<file path="config.mk">
export PLATFORM = ihp-sg13g2
export DESIGN_NAME = uart_rx_intr
export DESIGN_NICKNAME = d
export VERILOG_FILES = /design/src/rtl/uart_pkg.sv /design/src/rtl/rx_fifo.sv /design/src/rtl/uart_rx_intr.sv
export SDC_FILE = /design/constraint.sdc
export NUM_CORES = 1
export LEC_CHECK = 0
export BUFFER_PORTS_ARGS = -buffer_cell sg13g2_buf_4
export CELL_PAD_IN_SITES_DETAIL_PLACEMENT = 2
export CELL_PAD_IN_SITES_GLOBAL_PLACEMENT = 2
export CORE_ASPECT_RATIO = 1.1
export CORE_MARGIN = 17
export CORE_UTILIZATION = 48
export CTS_CLUSTER_SIZE = 8
export DETAILED_ROUTE_END_ITERATION = 7
export PLACE_DENSITY_LB_ADDON = 0.1
export SETUP_SLACK_MARGIN = 0.4
export SLEW_MARGIN = 20
export SYNTH_ARGS = -nofsm -noshare
export SYNTH_HDL_FRONTEND = slang
export SYNTH_SLANG_ARGS = --single-unit
</file>
<file path="constraint.sdc">
create_clock -name clk -period 3.7 [get_ports clk]
set_input_delay 0.74 -clock clk [delete_from_list [all_inputs] [get_ports clk]]
set_output_delay 0.74 -clock clk [all_outputs]
set_load 0.02 [all_outputs]
</file>
<file path="src/rtl/uart_pkg.sv">
// Shared definitions for the UART receiver: FSM states, register offsets
// and STATUS register bit positions.
package uart_pkg;

  typedef enum logic [2:0] {
    IDLE,
    START,
    DATA,
    PARITY,
    STOP
  } rx_state_t;

  localparam logic REG_DATA   = 1'b0;
  localparam logic REG_STATUS = 1'b1;

  localparam int ST_NOT_EMPTY = 0;
  localparam int ST_FULL      = 1;
  localparam int ST_FRAME_ERR = 2;
  localparam int ST_OVERRUN   = 3;
  localparam int ST_PAR_ERR   = 4;

endpackage

</file>
<file path="src/rtl/rx_fifo.sv">
// Synchronous DEPTH x 8 receive FIFO with extra-MSB pointers; a pop in the
// same cycle frees a slot so a push into a full FIFO still lands.
module rx_fifo #(
  parameter int DEPTH = 8
) (
  input  logic       clk,
  input  logic       reset,
  input  logic       push,
  input  logic       pop,
  input  logic [7:0] wdata,
  output logic [7:0] rdata,
  output logic       full,
  output logic       empty
);

  localparam int AW = $clog2(DEPTH);

  logic [7:0]  mem [DEPTH];
  logic [AW:0] wr_ptr;
  logic [AW:0] rd_ptr;
  logic        push_ok;
  logic        pop_ok;

  assign empty   = (wr_ptr == rd_ptr);
  assign full    = (wr_ptr[AW] != rd_ptr[AW]) &&
                   (wr_ptr[AW-1:0] == rd_ptr[AW-1:0]);
  assign pop_ok  = pop && !empty;
  assign push_ok = push && (!full || pop_ok);
  assign rdata   = mem[rd_ptr[AW-1:0]];

  always_ff @(posedge clk) begin
    if (!reset) begin
      wr_ptr <= '0;
      rd_ptr <= '0;
    end else begin
      if (push_ok) wr_ptr <= wr_ptr + 1'b1;
      if (pop_ok)  rd_ptr <= rd_ptr + 1'b1;
    end
  end

  always_ff @(posedge clk) begin
    if (push_ok) mem[wr_ptr[AW-1:0]] <= wdata;
  end

endmodule

</file>
<file path="src/rtl/uart_rx_intr.sv">
// Memory-mapped UART receiver with FIFO and level interrupt to the core.
// Define UART_RX_PARITY_EN to insert an even-parity bit between data and stop.
module uart_rx_intr
  import uart_pkg::*;
#(
  parameter int DIV   = 434,
  parameter int DEPTH = 8
) (
  input  logic        clk,
  input  logic        reset,
  input  logic        rx,
  input  logic        sel,
  input  logic        addr,
  input  logic        re,
  output logic [15:0] rdata,
  output logic        uart_intr,
  output logic        rx_busy
);

  localparam int CW = $clog2(DIV);
  localparam logic [CW-1:0] MID  = CW'(DIV / 2);
  localparam logic [CW-1:0] LAST = CW'(DIV - 1);

  logic            rx_meta;
  logic            rxs;
  rx_state_t       state;
  rx_state_t       state_next;
  logic [CW-1:0]   cnt;
  logic [CW-1:0]   cnt_next;
  logic [2:0]      bit_idx;
  logic [2:0]      bit_next;
  logic [7:0]      shreg;
  logic [7:0]      shreg_next;
  logic            push;
  logic            frame_set;
  logic            overrun_set;
  logic            frame_err;
  logic            overrun;
  logic            par_err;
  logic            full;
  logic            empty;
  logic [7:0]      head;
  logic            rd_data;
  logic            rd_status;
  logic            pop;
  logic [15:0]     status_word;
`ifdef UART_RX_PARITY_EN
  logic            par_set;
`endif

  assign rd_data     = sel && re && (addr == REG_DATA);
  assign rd_status   = sel && re && (addr == REG_STATUS);
  assign pop         = rd_data && !empty;
  assign overrun_set = push && full && !pop;
  assign rx_busy     = (state != IDLE);

  always_ff @(posedge clk) begin
    if (!reset) begin
      rx_meta <= 1'b1;
      rxs     <= 1'b1;
    end else begin
      rx_meta <= rx;
      rxs     <= rx_meta;
    end
  end

  always_ff @(posedge clk) begin
    if (!reset) begin
      state   <= IDLE;
      cnt     <= '0;
      bit_idx <= '0;
      shreg   <= '0;
    end else begin
      state   <= state_next;
      cnt     <= cnt_next;
      bit_idx <= bit_next;
      shreg   <= shreg_next;
    end
  end

  // Start bit is checked at its mid-point; every later sample is DIV cycles on.
  always_comb begin
    state_next = state;
    cnt_next   = cnt + 1'b1;
    bit_next   = bit_idx;
    shreg_next = shreg;
    push       = 1'b0;
    frame_set  = 1'b0;
`ifdef UART_RX_PARITY_EN
    par_set    = 1'b0;
`endif
    case (state)
      IDLE: begin
        cnt_next = '0;
        if (!rxs) state_next = START;
      end
      START: begin
        if (cnt == MID) begin
          cnt_next = '0;
          bit_next = '0;
          state_next = rxs ? IDLE : DATA;
        end
      end
      DATA: begin
        if (cnt == LAST) begin
          cnt_next   = '0;
          shreg_next = {rxs, shreg[7:1]};
          bit_next   = bit_idx + 1'b1;
          if (bit_idx == 3'd7) begin
`ifdef UART_RX_PARITY_EN
            state_next = PARITY;
`else
            state_next = STOP;
`endif
          end
        end
      end
      PARITY: begin
`ifdef UART_RX_PARITY_EN
        if (cnt == LAST) begin
          cnt_next   = '0;
          par_set    = (rxs != ^shreg);
          state_next = STOP;
        end
`else
        state_next = IDLE;
`endif
      end
      STOP: begin
        if (cnt == LAST) begin
          cnt_next   = '0;
          push       = rxs;
          frame_set  = !rxs;
          state_next = IDLE;
        end
      end
      default: state_next = IDLE;
    endcase
  end

  rx_fifo #(.DEPTH(DEPTH)) u_fifo (
    .clk   (clk),
    .reset (reset),
    .push  (push),
    .pop   (pop),
    .wdata (shreg),
    .rdata (head),
    .full  (full),
    .empty (empty)
  );

  always_comb begin
    status_word               = '0;
    status_word[ST_NOT_EMPTY] = !empty;
    status_word[ST_FULL]      = full;
    status_word[ST_FRAME_ERR] = frame_err;
    status_word[ST_OVERRUN]   = overrun;
    status_word[ST_PAR_ERR]   = par_err;
  end

`ifdef UART_RX_PARITY_EN
  always_ff @(posedge clk) begin
    if (!reset) par_err <= 1'b0;
    else        par_err <= par_set || (par_err && !rd_status);
  end
`else
  assign par_err = 1'b0;
`endif

  // A STATUS read clears sticky flags unless a new event sets them that cycle.
  always_ff @(posedge clk) begin
    if (!reset) begin
      frame_err <= 1'b0;
      overrun   <= 1'b0;
      uart_intr <= 1'b0;
      rdata     <= '0;
    end else begin
      frame_err <= frame_set || (frame_err && !rd_status);
      overrun   <= overrun_set || (overrun && !rd_status);
      uart_intr <= !empty;
      if (rd_data)        rdata <= empty ? 16'h0000 : {8'h00, head};
      else if (rd_status) rdata <= status_word;
    end
  end

endmodule

</file>
==> parameters.txt, run 1 <==
Parameter                              Value

Run status
  Run status ... complete, but fails checks
  Violated checks ... fanout limit

Logic synthesis
  Area of the mapped netlist ... 9600 um2
  Number of register bits inferred by synthesis ... 111
  Ys Warns ... 1
  Post-Syn Instances ... 436
  Sequential area share after synthesis ... 0.567
  Avg Inst Size Synth ... 22.0 um2
  Most frequently used flop master after synthesis ... sg13g2_dfrbpq_1
  Unique masters post-synth ... 35

Detailed routing
  Number of detailed-routing iterations run before antenna repair ... 4
  DRT antenna net count ... 0
  Routed Metal3 length ... 7140 um
  Average detailed-routed wire length per instance ... 31.0 um
  Wire length on Metal2 ... 10000 um
  Initial drt markers ... 199
  Vias/cell ... 6.00
  Detail Route Metal4 WL ... 193 um
  Final Routed Wirelength ... 17,300 um
  Via count ... 3,353
  DR DRC count ... 0

Die
  Width of the die ... 169 um
  Die height ... 182 um
  Number of tapcells ... 0
  Effective utilization at floorplan ... 0.497
  Core footprint ... 19,300 um2
  Die Outline Area ... 30,800 um2
  I/O pin cnt ... 24
  Floorplan row count ... 38

Critical path
  Worst setup path class ... in -> reg
  CP max stage cell ... sg13g2_nand4_1
  Reg2reg setup slack ... 1580 ps
  Crit path capture type ... flop
  Delay of the slowest critical-path stage ... 670 ps
  Worst endpoint required time ... 3880 ps
  Cells traversed along the worst timing path ... buf_4 > and2_1 > nand2b_1 > nand3_1 > and4_1 > nand4_1 > mux2_1
  Worst-path fanout max ... 8
  Startpoint Class ... input port
  Worst Path Arrival ... 2400 ps

Power
  Pwr/cell area ... 240 nW/um2
  Highest ir drop seen on vdd ... 3.32 mV
  Reported leakage power ... 562 nW

Global route
  Number of antenna violations at the first check in global routing ... 0
  Largest net degree at the start of global routing ... 17
  Vias in the first global route ... 3,757
  Overall overflow remaining after global route ... 0
  Wire length of the first global-routing pass ... 27,400 um
  GRT Overall Usage ... 0.0801

Clock tree
  Gates resized, CTS repair ... 0
  Total CTS buffers ... 17
  Maximum level of the CTS H-tree ... 4
  Hold-fix buffers at CTS ... 0
  CTS tree ... built
  Post-CTS Setup Repair Bufs ... 0
  Bufs on Longest Clock Path ... 2
  Clk Latency, worst-skew pair ... 310 ps
  Clock net sink count ... 111
  CTS Root Buffer Type ... sg13g2_buf_8
  Clock transition at path regs ... 30 ps

STA
  Max Clock Freq ... 450 MHz
  Final critical-path setup slack ... 1480 ps
  Transition time at the pin with the least slew margin ... 784 ps
  Final setup violation count ... 0
  RSZ-0062 raised after global routing ... false
  Tmin final ... 2220 ps
  Max-fanout violation count ... 1
  Number of hold violations in the final report ... 0
  Hold slack final ... 283 ps
  Period utilisation layout ... 0.600
  Accumulated negative setup slack ... 0 ps
  Clock Skew ... 8.62 ps
  Number of pins exceeding their max-slew limit in the final report ... 0
  Slew Limit Headroom ... 0.687

Cells and area
  Number of nets in the layout ... 566
  Count of non-filler cells in the finished layout ... 559
  Final instance area ... 11,100 um2
  Layout overhead on the synthesized area ... 16.2%
  Fraction of final layout cells sized beyond drive strength 1 ... 0.0733
  Antenna cells ... 0
  Filler cells ... 1,080

Run
  MaxCap Viol Count ... 0

Placement
  Half-perimeter wire length after detailed placement ... 12,600 um
  Number of instances in the placed design ... 541
  Placer's final routability congestion estimate ... 0.443
  Worst slack at placement ... 1120 ps
  IO buf count ... 15
  Placed cell areas ... 10,400 um2

Min path
  Hold Path Class ... reg -> reg
[area by class of cell]
| type | count | area, um2 | share of cell area |
|---|---|---|---|
| Inverter | 11 | 59.9 | 0.00537 |
| Clock buffer | 17 | 749 | 0.0672 |
| Tie cell | 119 | 864 | 0.0775 |
| Multi-Input combinational cell | 264 | 3660 | 0.329 |
| Timing Repair Buffer | 36 | 370 | 0.0332 |
| Sequential cell | 111 | 5440 | 0.488 |
| Clock inverter | 1 | 5.44 | 0.000488 |
[sequential cells by signal (all words and copies together) (netlist names), named ones only]
| signal | cells |
|---|---|
| rxs | 1 |
| rdata | 8 |
| u_fifo.mem | 64 |
| state | 3 |
| overrun | 1 |
| shreg | 8 |
| bit_idx | 3 |
| frame_err | 1 |
| uart_intr | 1 |
| rx_meta | 1 |
| u_fifo.rd_ptr | 4 |
| cnt | 9 |
| u_fifo.wr_ptr | 4 |
[kinds of logic after synthesis]
logic type / Yosys count / share of synthesized area
xor+xnor: 20 / 0.0302
flops: 111 / 0.567
simple gates: 117 / 0.113
mux: 88 / 0.200
buf+inv: 59 / 0.0503
other cells: 2 / 0.00151
compound gates: 39 / 0.0391
[cell usage in the layout (no fill, tap or decap), drive strengths merged]
cell type,Yosys,final
and2,8,8
nor4,2,2
inv,11,12
a22oi,10,10
nand4,9,9
mux2,72,72
a21o,1,1
and3,2,2
xnor2,11,11
o21ai,10,10
dfrbpq,111,111
tiehi,1,111
xor2,9,9
tielo,1,8
mux4,16,16
nand3,11,11
nand3b,1,1
nand2,20,20
or3,1,1
nor3,11,11
or4,3,3
a21oi,18,18
and4,2,2
nor2b,2,2
or2,1,1
nand2b,12,12
buf,48,53
nor2,32,32
[synth_stat cells, types with 9 or more instances]
library cell	instances	area share
sg13g2_mux4_1	16	0.064
sg13g2_a21oi_1	18	0.017
sg13g2_a22oi_1	10	0.011
sg13g2_buf_2	11	0.010
sg13g2_xnor2_1	11	0.017
sg13g2_nand2b_1	12	0.011
sg13g2_nand4_1	9	0.010
sg13g2_xor2_1	9	0.014
sg13g2_o21ai_1	10	0.0095
sg13g2_dfrbpq_1	111	0.57
sg13g2_mux2_1	72	0.14
sg13g2_nand2_1	20	0.015
sg13g2_nor2_1	29	0.022
sg13g2_inv_1	11	0.0062
sg13g2_buf_1	32	0.024
sg13g2_nand3_1	11	0.010
[path summary, 6_finish.rpt]
check        startpoint                to  cells after the start
min reg2reg     rx_meta               rxs                      1
max                  re  u_fifo.mem[4][0]                      7
min             rx_meta               rxs                      1
max reg2reg      cnt[1]  u_fifo.mem[4][0]                      6
[critical path, delay by kind of cell]
kind	cells	cell delay [ps]
buffers and inverters	1	70
muxes	1	270
and+or+nand+nor	5	1330
[where the power goes]
group / total (W) / switching [W] / internal (W)
clock: 0.000991 / 0.000342 / 0.000649
sequential: 0.00163 / 0.00000453 / 0.00163
combinational: 0.0000533 / 0.0000388 / 0.0000144
total: 0.00268 / 0.000385 / 0.00229
[per-layer routing]
| layer | vias to the layer above | track usage | part of all wire |
|---|---|---|---|
| Metal1 | 1734 | - | - |
| Metal2 | 1579 | 0.212 | 0.58 |
| Metal3 | 40 | 0.118 | 0.41 |
| Metal4 | 0 | 0.00161 | 0.011 |
| Metal5 | - | 0 | 0 |
[per-stage QoR]
step                       util  power, W
after global placement    0.538   0.00170
after floorplan               -   0.00169
final                     0.578   0.00268
after CTS                 0.578   0.00269
after detailed placement  0.538   0.00170
after global routing      0.578   0.00274
Note: power is estimated with default switching activity, not from simulation.
==> run 2: changes to the inputs <==
--- a/config.mk
+++ b/config.mk
@@ -10,7 +10,7 @@
 export CELL_PAD_IN_SITES_GLOBAL_PLACEMENT = 2
 export CORE_ASPECT_RATIO = 1.1
 export CORE_MARGIN = 17
-export CORE_UTILIZATION = 48
+export CORE_UTILIZATION = 40
 export CTS_CLUSTER_SIZE = 8
 export DETAILED_ROUTE_END_ITERATION = 7
 export PLACE_DENSITY_LB_ADDON = 0.1
==> constraint.sdc (replaced) <==
create_clock -name clk -period 2 [get_ports clk]
set_input_delay 0.4 -clock clk [delete_from_list [all_inputs] [get_ports clk]]
set_output_delay 0.4 -clock clk [all_outputs]
set_load 0.02 [all_outputs]
==> parameters.txt, run 2 (synthesized netlist as in run 1, its figures left out) <==
Parameter                              Value

Run status
  Run status ... complete, but fails checks
  Violated checks ... fanout limit

Critical path
  Worst Path Arrival ... 1710 ps (-690 ps)
  CP max stage cell ... sg13g2_buf_4
  Endpoint of the lowest-slack register-to-register path ... u_fifo.mem[7][3]
  Reg2reg setup slack ... 470 ps (-1110 ps)
  Worst endpoint required time ... 2180 ps (-1700 ps)
  Cells traversed along the worst timing path ... nor2_2 > and4_1 > nand4_1 > buf_4 > nor4_1 > buf_4 > mux2_1
  Critical register-to-register path startpoint ... cnt[1]
  Startpoint Class ... flop
  Crit path capture type ... flop
  Depth of the worst register-to-register path ... 7 (+1)
  Worst setup path class ... reg -> reg
  First element of the critical path ... cnt[1]
  Delay of the slowest critical-path stage ... 250 ps (-420 ps)
  Worst-path fanout max ... 8 (unchanged)
  Crit path top cell by count ... sg13g2_buf_4

Power
  Reported leakage power ... 806 nW (+44%)
  Pwr/cell area ... 437 nW/um2 (+82%)
  Highest ir drop seen on vdd ... 3.10 mV (-6.5%)

Die
  I/O pin cnt ... 24 (unchanged)
  Number of tapcells ... 0 (unchanged)
  Floorplan row count ... 42 (+11%)
  Effective utilization at floorplan ... 0.410 (-0.0869)
  Die Outline Area ... 35,700 um2 (+16%)
  Die height ... 196 um (+7.8%)
  Width of the die ... 182 um (+7.6%)
  Core footprint ... 23,400 um2 (+21%)

Cells and area
  Filler cells ... 1,400 (+30%)
  Largest register FFs ... 64 (unchanged)
  Final core utilization ... 0.483 (-0.0945)
  Fraction of final layout cells sized beyond drive strength 1 ... 0.0947 (+0.0214)
  Antenna cells ... 0 (unchanged)
  Sequential Area ... 5440 um2 (unchanged)
  Number of nets in the layout ... 577 (+1.9%)
  Layout overhead on the synthesized area ... 17.7%
  Most frequent cells in the layout ... 111 x sg13g2_dfrbpq_1, 111 x sg13g2_tiehi, 72 x sg13g2_mux2_1
  Count of non-filler cells in the finished layout ... 570 (+2.0%)
  Area used by multi-input combinational logic ... 3670 um2 (about the same)

Detailed routing
  Initial drt markers ... 110 (-45%)
  Final Routed Wirelength ... 17,300 um (-0.11%)
  Wire length on Metal2 ... 9440 um (-5.6%)
  DRT antenna net count ... 0 (unchanged)
  Routed Metal3 length ... 7800 um (+9.3%)
  Vias/cell ... 5.79 (-3.5%)
  Average detailed-routed wire length per instance ... 30.4 um (-2.0%)
  Via count ... 3,301 (-1.6%)
  Number of detailed-routing iterations run before antenna repair ... 4 (unchanged)
  Highest metal layer used by the detailed router ... Metal4
  DR DRC count ... 0 (unchanged)
  Detail Route Metal4 WL ... 67 um (-65%)

Min path
  Hold Path Class ... in -> reg
  Startpoint of the lowest-slack hold path ... rx
  Worst hold path cell count ... 2 (+1)
  Hold endpoint ... rx_meta

Global route
  Overall overflow remaining after global route ... 0 (unchanged)
  GRT Overall Usage ... 0.0667 (-0.0134)
  Vias in the first global route ... 3,637 (-3.2%)
  Largest net degree at the start of global routing ... 17 (unchanged)
  Wire length of the first global-routing pass ... 26,700 um (-2.6%)
  Number of antenna violations at the first check in global routing ... 0 (unchanged)

STA
  RSZ-0062 raised after global routing ... true
  Slew Limit Headroom ... 0.879 (+0.192)
  Final setup violation count ... 0 (unchanged)
  Number of pins exceeding their max-slew limit in the final report ... 0 (unchanged)
  Max Clock Freq ... 653 MHz
  Period utilisation layout ... 0.765
  Number of hold violations in the final report ... 0 (unchanged)
  Accumulated negative setup slack ... 0 ps (unchanged)
  Tmin final ... 1530 ps
  Max-fanout violation count ... 1 (unchanged)
  Hold slack final ... 268 ps (-15.2 ps)
  Clock Skew ... 2.30 ps (-6.32 ps)
  Transition time at the pin with the least slew margin ... 303 ps (-481 ps)

Clock tree
  Maximum level of the CTS H-tree ... 4 (unchanged)
  Clock net sink count ... 111 (unchanged)
  Clock transition at path regs ... 30 ps (about the same)
  Hold-fix buffers at CTS ... 0 (unchanged)
  CTS tree ... built
  Total CTS buffers ... 17 (unchanged)
  CTS Root Buffer Type ... sg13g2_buf_8
  Bufs on Longest Clock Path ... 2 (unchanged)
  Clk Latency, worst-skew pair ... 300 ps (about the same)

Placement
  Number of instances in the placed design ... 549 (+1.5%)
  IO buf count ... 15 (unchanged)
  Half-perimeter wire length after detailed placement ... 12,800 um (+1.5%)
  Placer's final routability congestion estimate ... 0.468 (+5.8%)

Run
  MaxCap Viol Count ... 0 (unchanged)
[run 2: final cells by class]
cell class / instances / share of cell area
flip-flops and latches: 111 / 0.481
multi-input cells: 264 / 0.324
tie cells: 119 / 0.0764
clock buffers: 17 / 0.0663
repair buffers: 47 / 0.0459
inverters: 11 / 0.00530
clock inverters: 1 / 0.000482
[run 2: per-stage QoR]
step	power, W	setup WS, ps	cell area, um2
after floorplan	0.00312	505	10400
after global routing	0.00507	365	11300
after global placement	0.00314	202	10500
final	0.00494	470	11300
after detailed placement	0.00314	147	10500
after CTS	0.00498	406	11300
[run 2: worst max-delay path: cells and delay by family (launching register included)]
kind | cells | cell delay [ps]
simple gates | 4 | 640
mux | 1 | 190
buf+inv | 2 | 370
flops | 1 | 210
[run 2: metal layers]
layer   track usage  vias up
Metal2        0.166     1514
Metal5            0        -
Metal4            0        0
Metal1            -     1768
Metal3        0.108       19
[run 2: repair_timing]
item                       4_1_cts  5_1_grt
resized for setup                4        6
pin swaps                        2        1
setup endpoints to repair       64       55
setup buffers                    2        1
[run 2: worst max-delay path by stage]
stage | to | cells after the start
3_3_place_gp | u_fifo.mem[2][6] | 7
3_5_place_dp | u_fifo.mem[2][5] | 7
2_1_floorplan | u_fifo.mem[3][1] | 9
6_report | u_fifo.mem[7][3] | 7
4_1_cts | u_fifo.mem[7][3] | 7
5_1_grt | u_fifo.mem[7][3] | 7
[run 2: power breakdown]
group	internal (W)	switching [W]	total [W]
Clock	0.00120	0.000625	0.00182
Combinational	0.0000266	0.0000704	0.0000971
Sequential	0.00301	0.00000800	0.00302
==> run 3: changes to the inputs <==
--- a/config.mk
+++ b/config.mk
@@ -10,7 +10,7 @@
 export CELL_PAD_IN_SITES_GLOBAL_PLACEMENT = 2
 export CORE_ASPECT_RATIO = 1.1
 export CORE_MARGIN = 17
-export CORE_UTILIZATION = 40
+export CORE_UTILIZATION = 45
 export CTS_CLUSTER_SIZE = 8
 export DETAILED_ROUTE_END_ITERATION = 7
 export PLACE_DENSITY_LB_ADDON = 0.1
==> constraint.sdc (replaced) <==
create_clock -name clk -period 1.6 [get_ports clk]
set_input_delay 0.32 -clock clk [delete_from_list [all_inputs] [get_ports clk]]
set_output_delay 0.32 -clock clk [all_outputs]
set_load 0.02 [all_outputs]
==> parameters.txt, run 3 (synthesized netlist as in run 1, its figures left out) <==
Parameter                              Value

Power
  Highest ir drop seen on vdd ... 5.00 mV (+61%)
  Pwr/cell area ... 523 nW/um2 (+19%)
  Reported leakage power ... 621 nW (-23%)

Critical path
  Worst-path fanout max ... 4 (-4)
  Crit path capture type ... flop
  Worst Path Arrival ... 1590 ps (-120 ps)
  Worst setup path class ... reg -> reg
  Worst endpoint required time ... 1760 ps (-420 ps)
  Startpoint Class ... flop

Clock tree
  Clock transition at path regs ... 30 ps (about the same)
  Total CTS buffers ... 17 (unchanged)
  CTS Root Buffer Type ... sg13g2_buf_8
  Maximum level of the CTS H-tree ... 4 (unchanged)
  Bufs on Longest Clock Path ... 2 (unchanged)
  Clk Latency, worst-skew pair ... 300 ps (about the same)
  Hold-fix buffers at CTS ... 0 (unchanged)
  CTS tree ... built
  Clock net sink count ... 111 (unchanged)

Detailed routing
  Number of detailed-routing iterations run before antenna repair ... 4 (unchanged)
  Average detailed-routed wire length per instance ... 29.4 um (-3.2%)
  DR DRC count ... 0 (unchanged)
  Initial drt markers ... 185 (+68%)
  Via count ... 3,591 (+8.8%)
  Final Routed Wirelength ... 18,800 um (+8.5%)
  Vias/cell ... 5.62 (-3.0%)
  DRT antenna net count ... 0 (unchanged)

Placement
  Worst slack at placement ... 55.1 ps (-92.3 ps)
  Placer's final routability congestion estimate ... 0.509 (+8.7%)
  Half-perimeter wire length after detailed placement ... 12,700 um (-0.34%)
  IO buf count ... 15 (unchanged)

Cells and area
  Number of nets in the layout ... 632 (+9.5%)
  Most common cell after layout, fill and taps aside ... sg13g2_tiehi
  Largest register FFs ... 64 (unchanged)
  Area used by multi-input combinational logic ... 3770 um2 (+2.8%)
  Antenna cells ... 0 (unchanged)
  Fraction of final layout cells sized beyond drive strength 1 ... 0.182 (+0.0868)
  Sequential Area ... 5470 um2 (+0.53%)
  Most frequent cells in the layout ... 111 x sg13g2_tiehi, 95 x sg13g2_dfrbpq_1, 72 x sg13g2_mux2_1
  Filler cells ... 1,167 (-17%)
  Layout overhead on the synthesized area ... 26.1%
  Final core utilization ... 0.577 (+0.0942)

Global route
  Vias in the first global route ... 3,969 (+9.1%)
  Wire length of the first global-routing pass ... 28,700 um (+7.7%)
  Number of antenna violations at the first check in global routing ... 0 (unchanged)
  Overall overflow remaining after global route ... 0 (unchanged)
  GRT Overall Usage ... 0.0803 (+0.0135)
  Largest net degree at the start of global routing ... 17 (unchanged)

Die
  Die Outline Area ... 32,400 um2 (-9.2%)
  Floorplan row count ... 40 (-4.8%)
  Width of the die ... 173 um (-4.6%)
  Die height ... 187 um (-4.7%)
  Core footprint ... 21,000 um2 (-10%)
  Number of tapcells ... 0 (unchanged)
  I/O pin cnt ... 24 (unchanged)
  Effective utilization at floorplan ... 0.458 (+0.0473)

STA
  Number of pins exceeding their max-slew limit in the final report ... 0 (unchanged)
  Max Clock Freq ... 699 MHz (+7.0%)
  Number of hold violations in the final report ... 0 (unchanged)
  Clock Skew ... 6.45 ps (+4.15 ps)
  Tmin final ... 1430 ps (-101 ps)
  Max-fanout violation count ... 1 (unchanged)
  RSZ-0062 raised after global routing ... true
  Slew Limit Headroom ... 0.878 (-0.00153)
  Hold slack final ... 178 ps (-89.3 ps)
  Period utilisation layout ... 0.894 (+0.128)
  Final setup violation count ... 0 (unchanged)
  Accumulated negative setup slack ... 0 ps (unchanged)
  Final critical-path setup slack ... 170 ps (-299 ps)
  Transition time at the pin with the least slew margin ... 307 ps (+3.85 ps)

Run status
  Run status ... complete, but fails checks
  Violated checks ... fanout limit

Min path
  Hold Path Class ... in -> reg

Run
  MaxCap Viol Count ... 0 (unchanged)
-- run 3: cell types whose count changed in the layout (fill, tap and decap cells not counted), moves of 4 or more --
cell	previous run	this run
sg13g2_buf_1	22	71
sg13g2_nand2_1	20	12
sg13g2_buf_8	3	10
sg13g2_a21oi_2	0	7
sg13g2_dfrbpq_1	111	95
sg13g2_a21oi_1	18	11
sg13g2_nand2_2	0	8
sg13g2_buf_4	19	23
sg13g2_dfrbpq_2	0	16
sg13g2_buf_2	4	13
sg13g2_inv_1	12	8
-- run 3: final cells by class --
| class | count | area share |
|---|---|---|
| tie cells | 119 | 0.0713 |
| flip-flops and latches | 111 | 0.452 |
| clock buffers | 31 | 0.0703 |
| inverters | 11 | 0.00614 |
| clock inverters | 1 | 0.000450 |
| repair buffers | 102 | 0.0890 |
| multi-input cells | 264 | 0.311 |
-- run 3: worst max-delay path: stages (launching register included) --
cell and delay (ps):
sg13g2_dfrbpq_2 200, sg13g2_inv_4 30, sg13g2_nand4_1 170, sg13g2_buf_1 120, sg13g2_buf_2 90, sg13g2_buf_1 80, sg13g2_nor3_2 190, sg13g2_buf_1 120
sg13g2_buf_2 90, sg13g2_nand2_1 80, sg13g2_a21oi_1 110
-- run 3: power by group --
part           internal [W]  total [W]  switching, W
Clock               0.00160    0.00242      0.000819
Combinational     0.0000363   0.000133     0.0000965
Sequential          0.00377    0.00378    0.00000922
-- run 3: what timing repair did --
action | CTS | global route
resized for setup | 42 | 34
pin swaps | 25 | 26
setup buffers | 36 | 15
endpoints found under the setup margin | 95 | 103
-- run 3: worst paths after layout --
kind              slack, ps  endpoint  cells past startpoint  startpoint
hold / removal          180   rx_meta                      2          rx
setup reg to reg        170  shreg[6]                     10      cnt[3]
setup / recovery        170  shreg[6]                     10      cnt[3]
hold reg to reg         300       rxs                      1     rx_meta
-- run 3: metal layers --
metal   up-vias  GRT usage  wire, um
Metal1     1898          -         -
Metal2     1675      0.228     11500
Metal3       18      0.110      7180
Metal4        0   0.000580       104
Metal5        -          0         0
-- run 3: stage by stage --
stage          instances  instance area, um2  total power [W]
2_1_floorplan        553               10500          0.00391
3_3_place_gp         556               10600          0.00392
3_5_place_dp         556               10600          0.00393
4_1_cts              624               11800          0.00635
5_1_grt              639               12100          0.00648
6_report             639               12100          0.00633
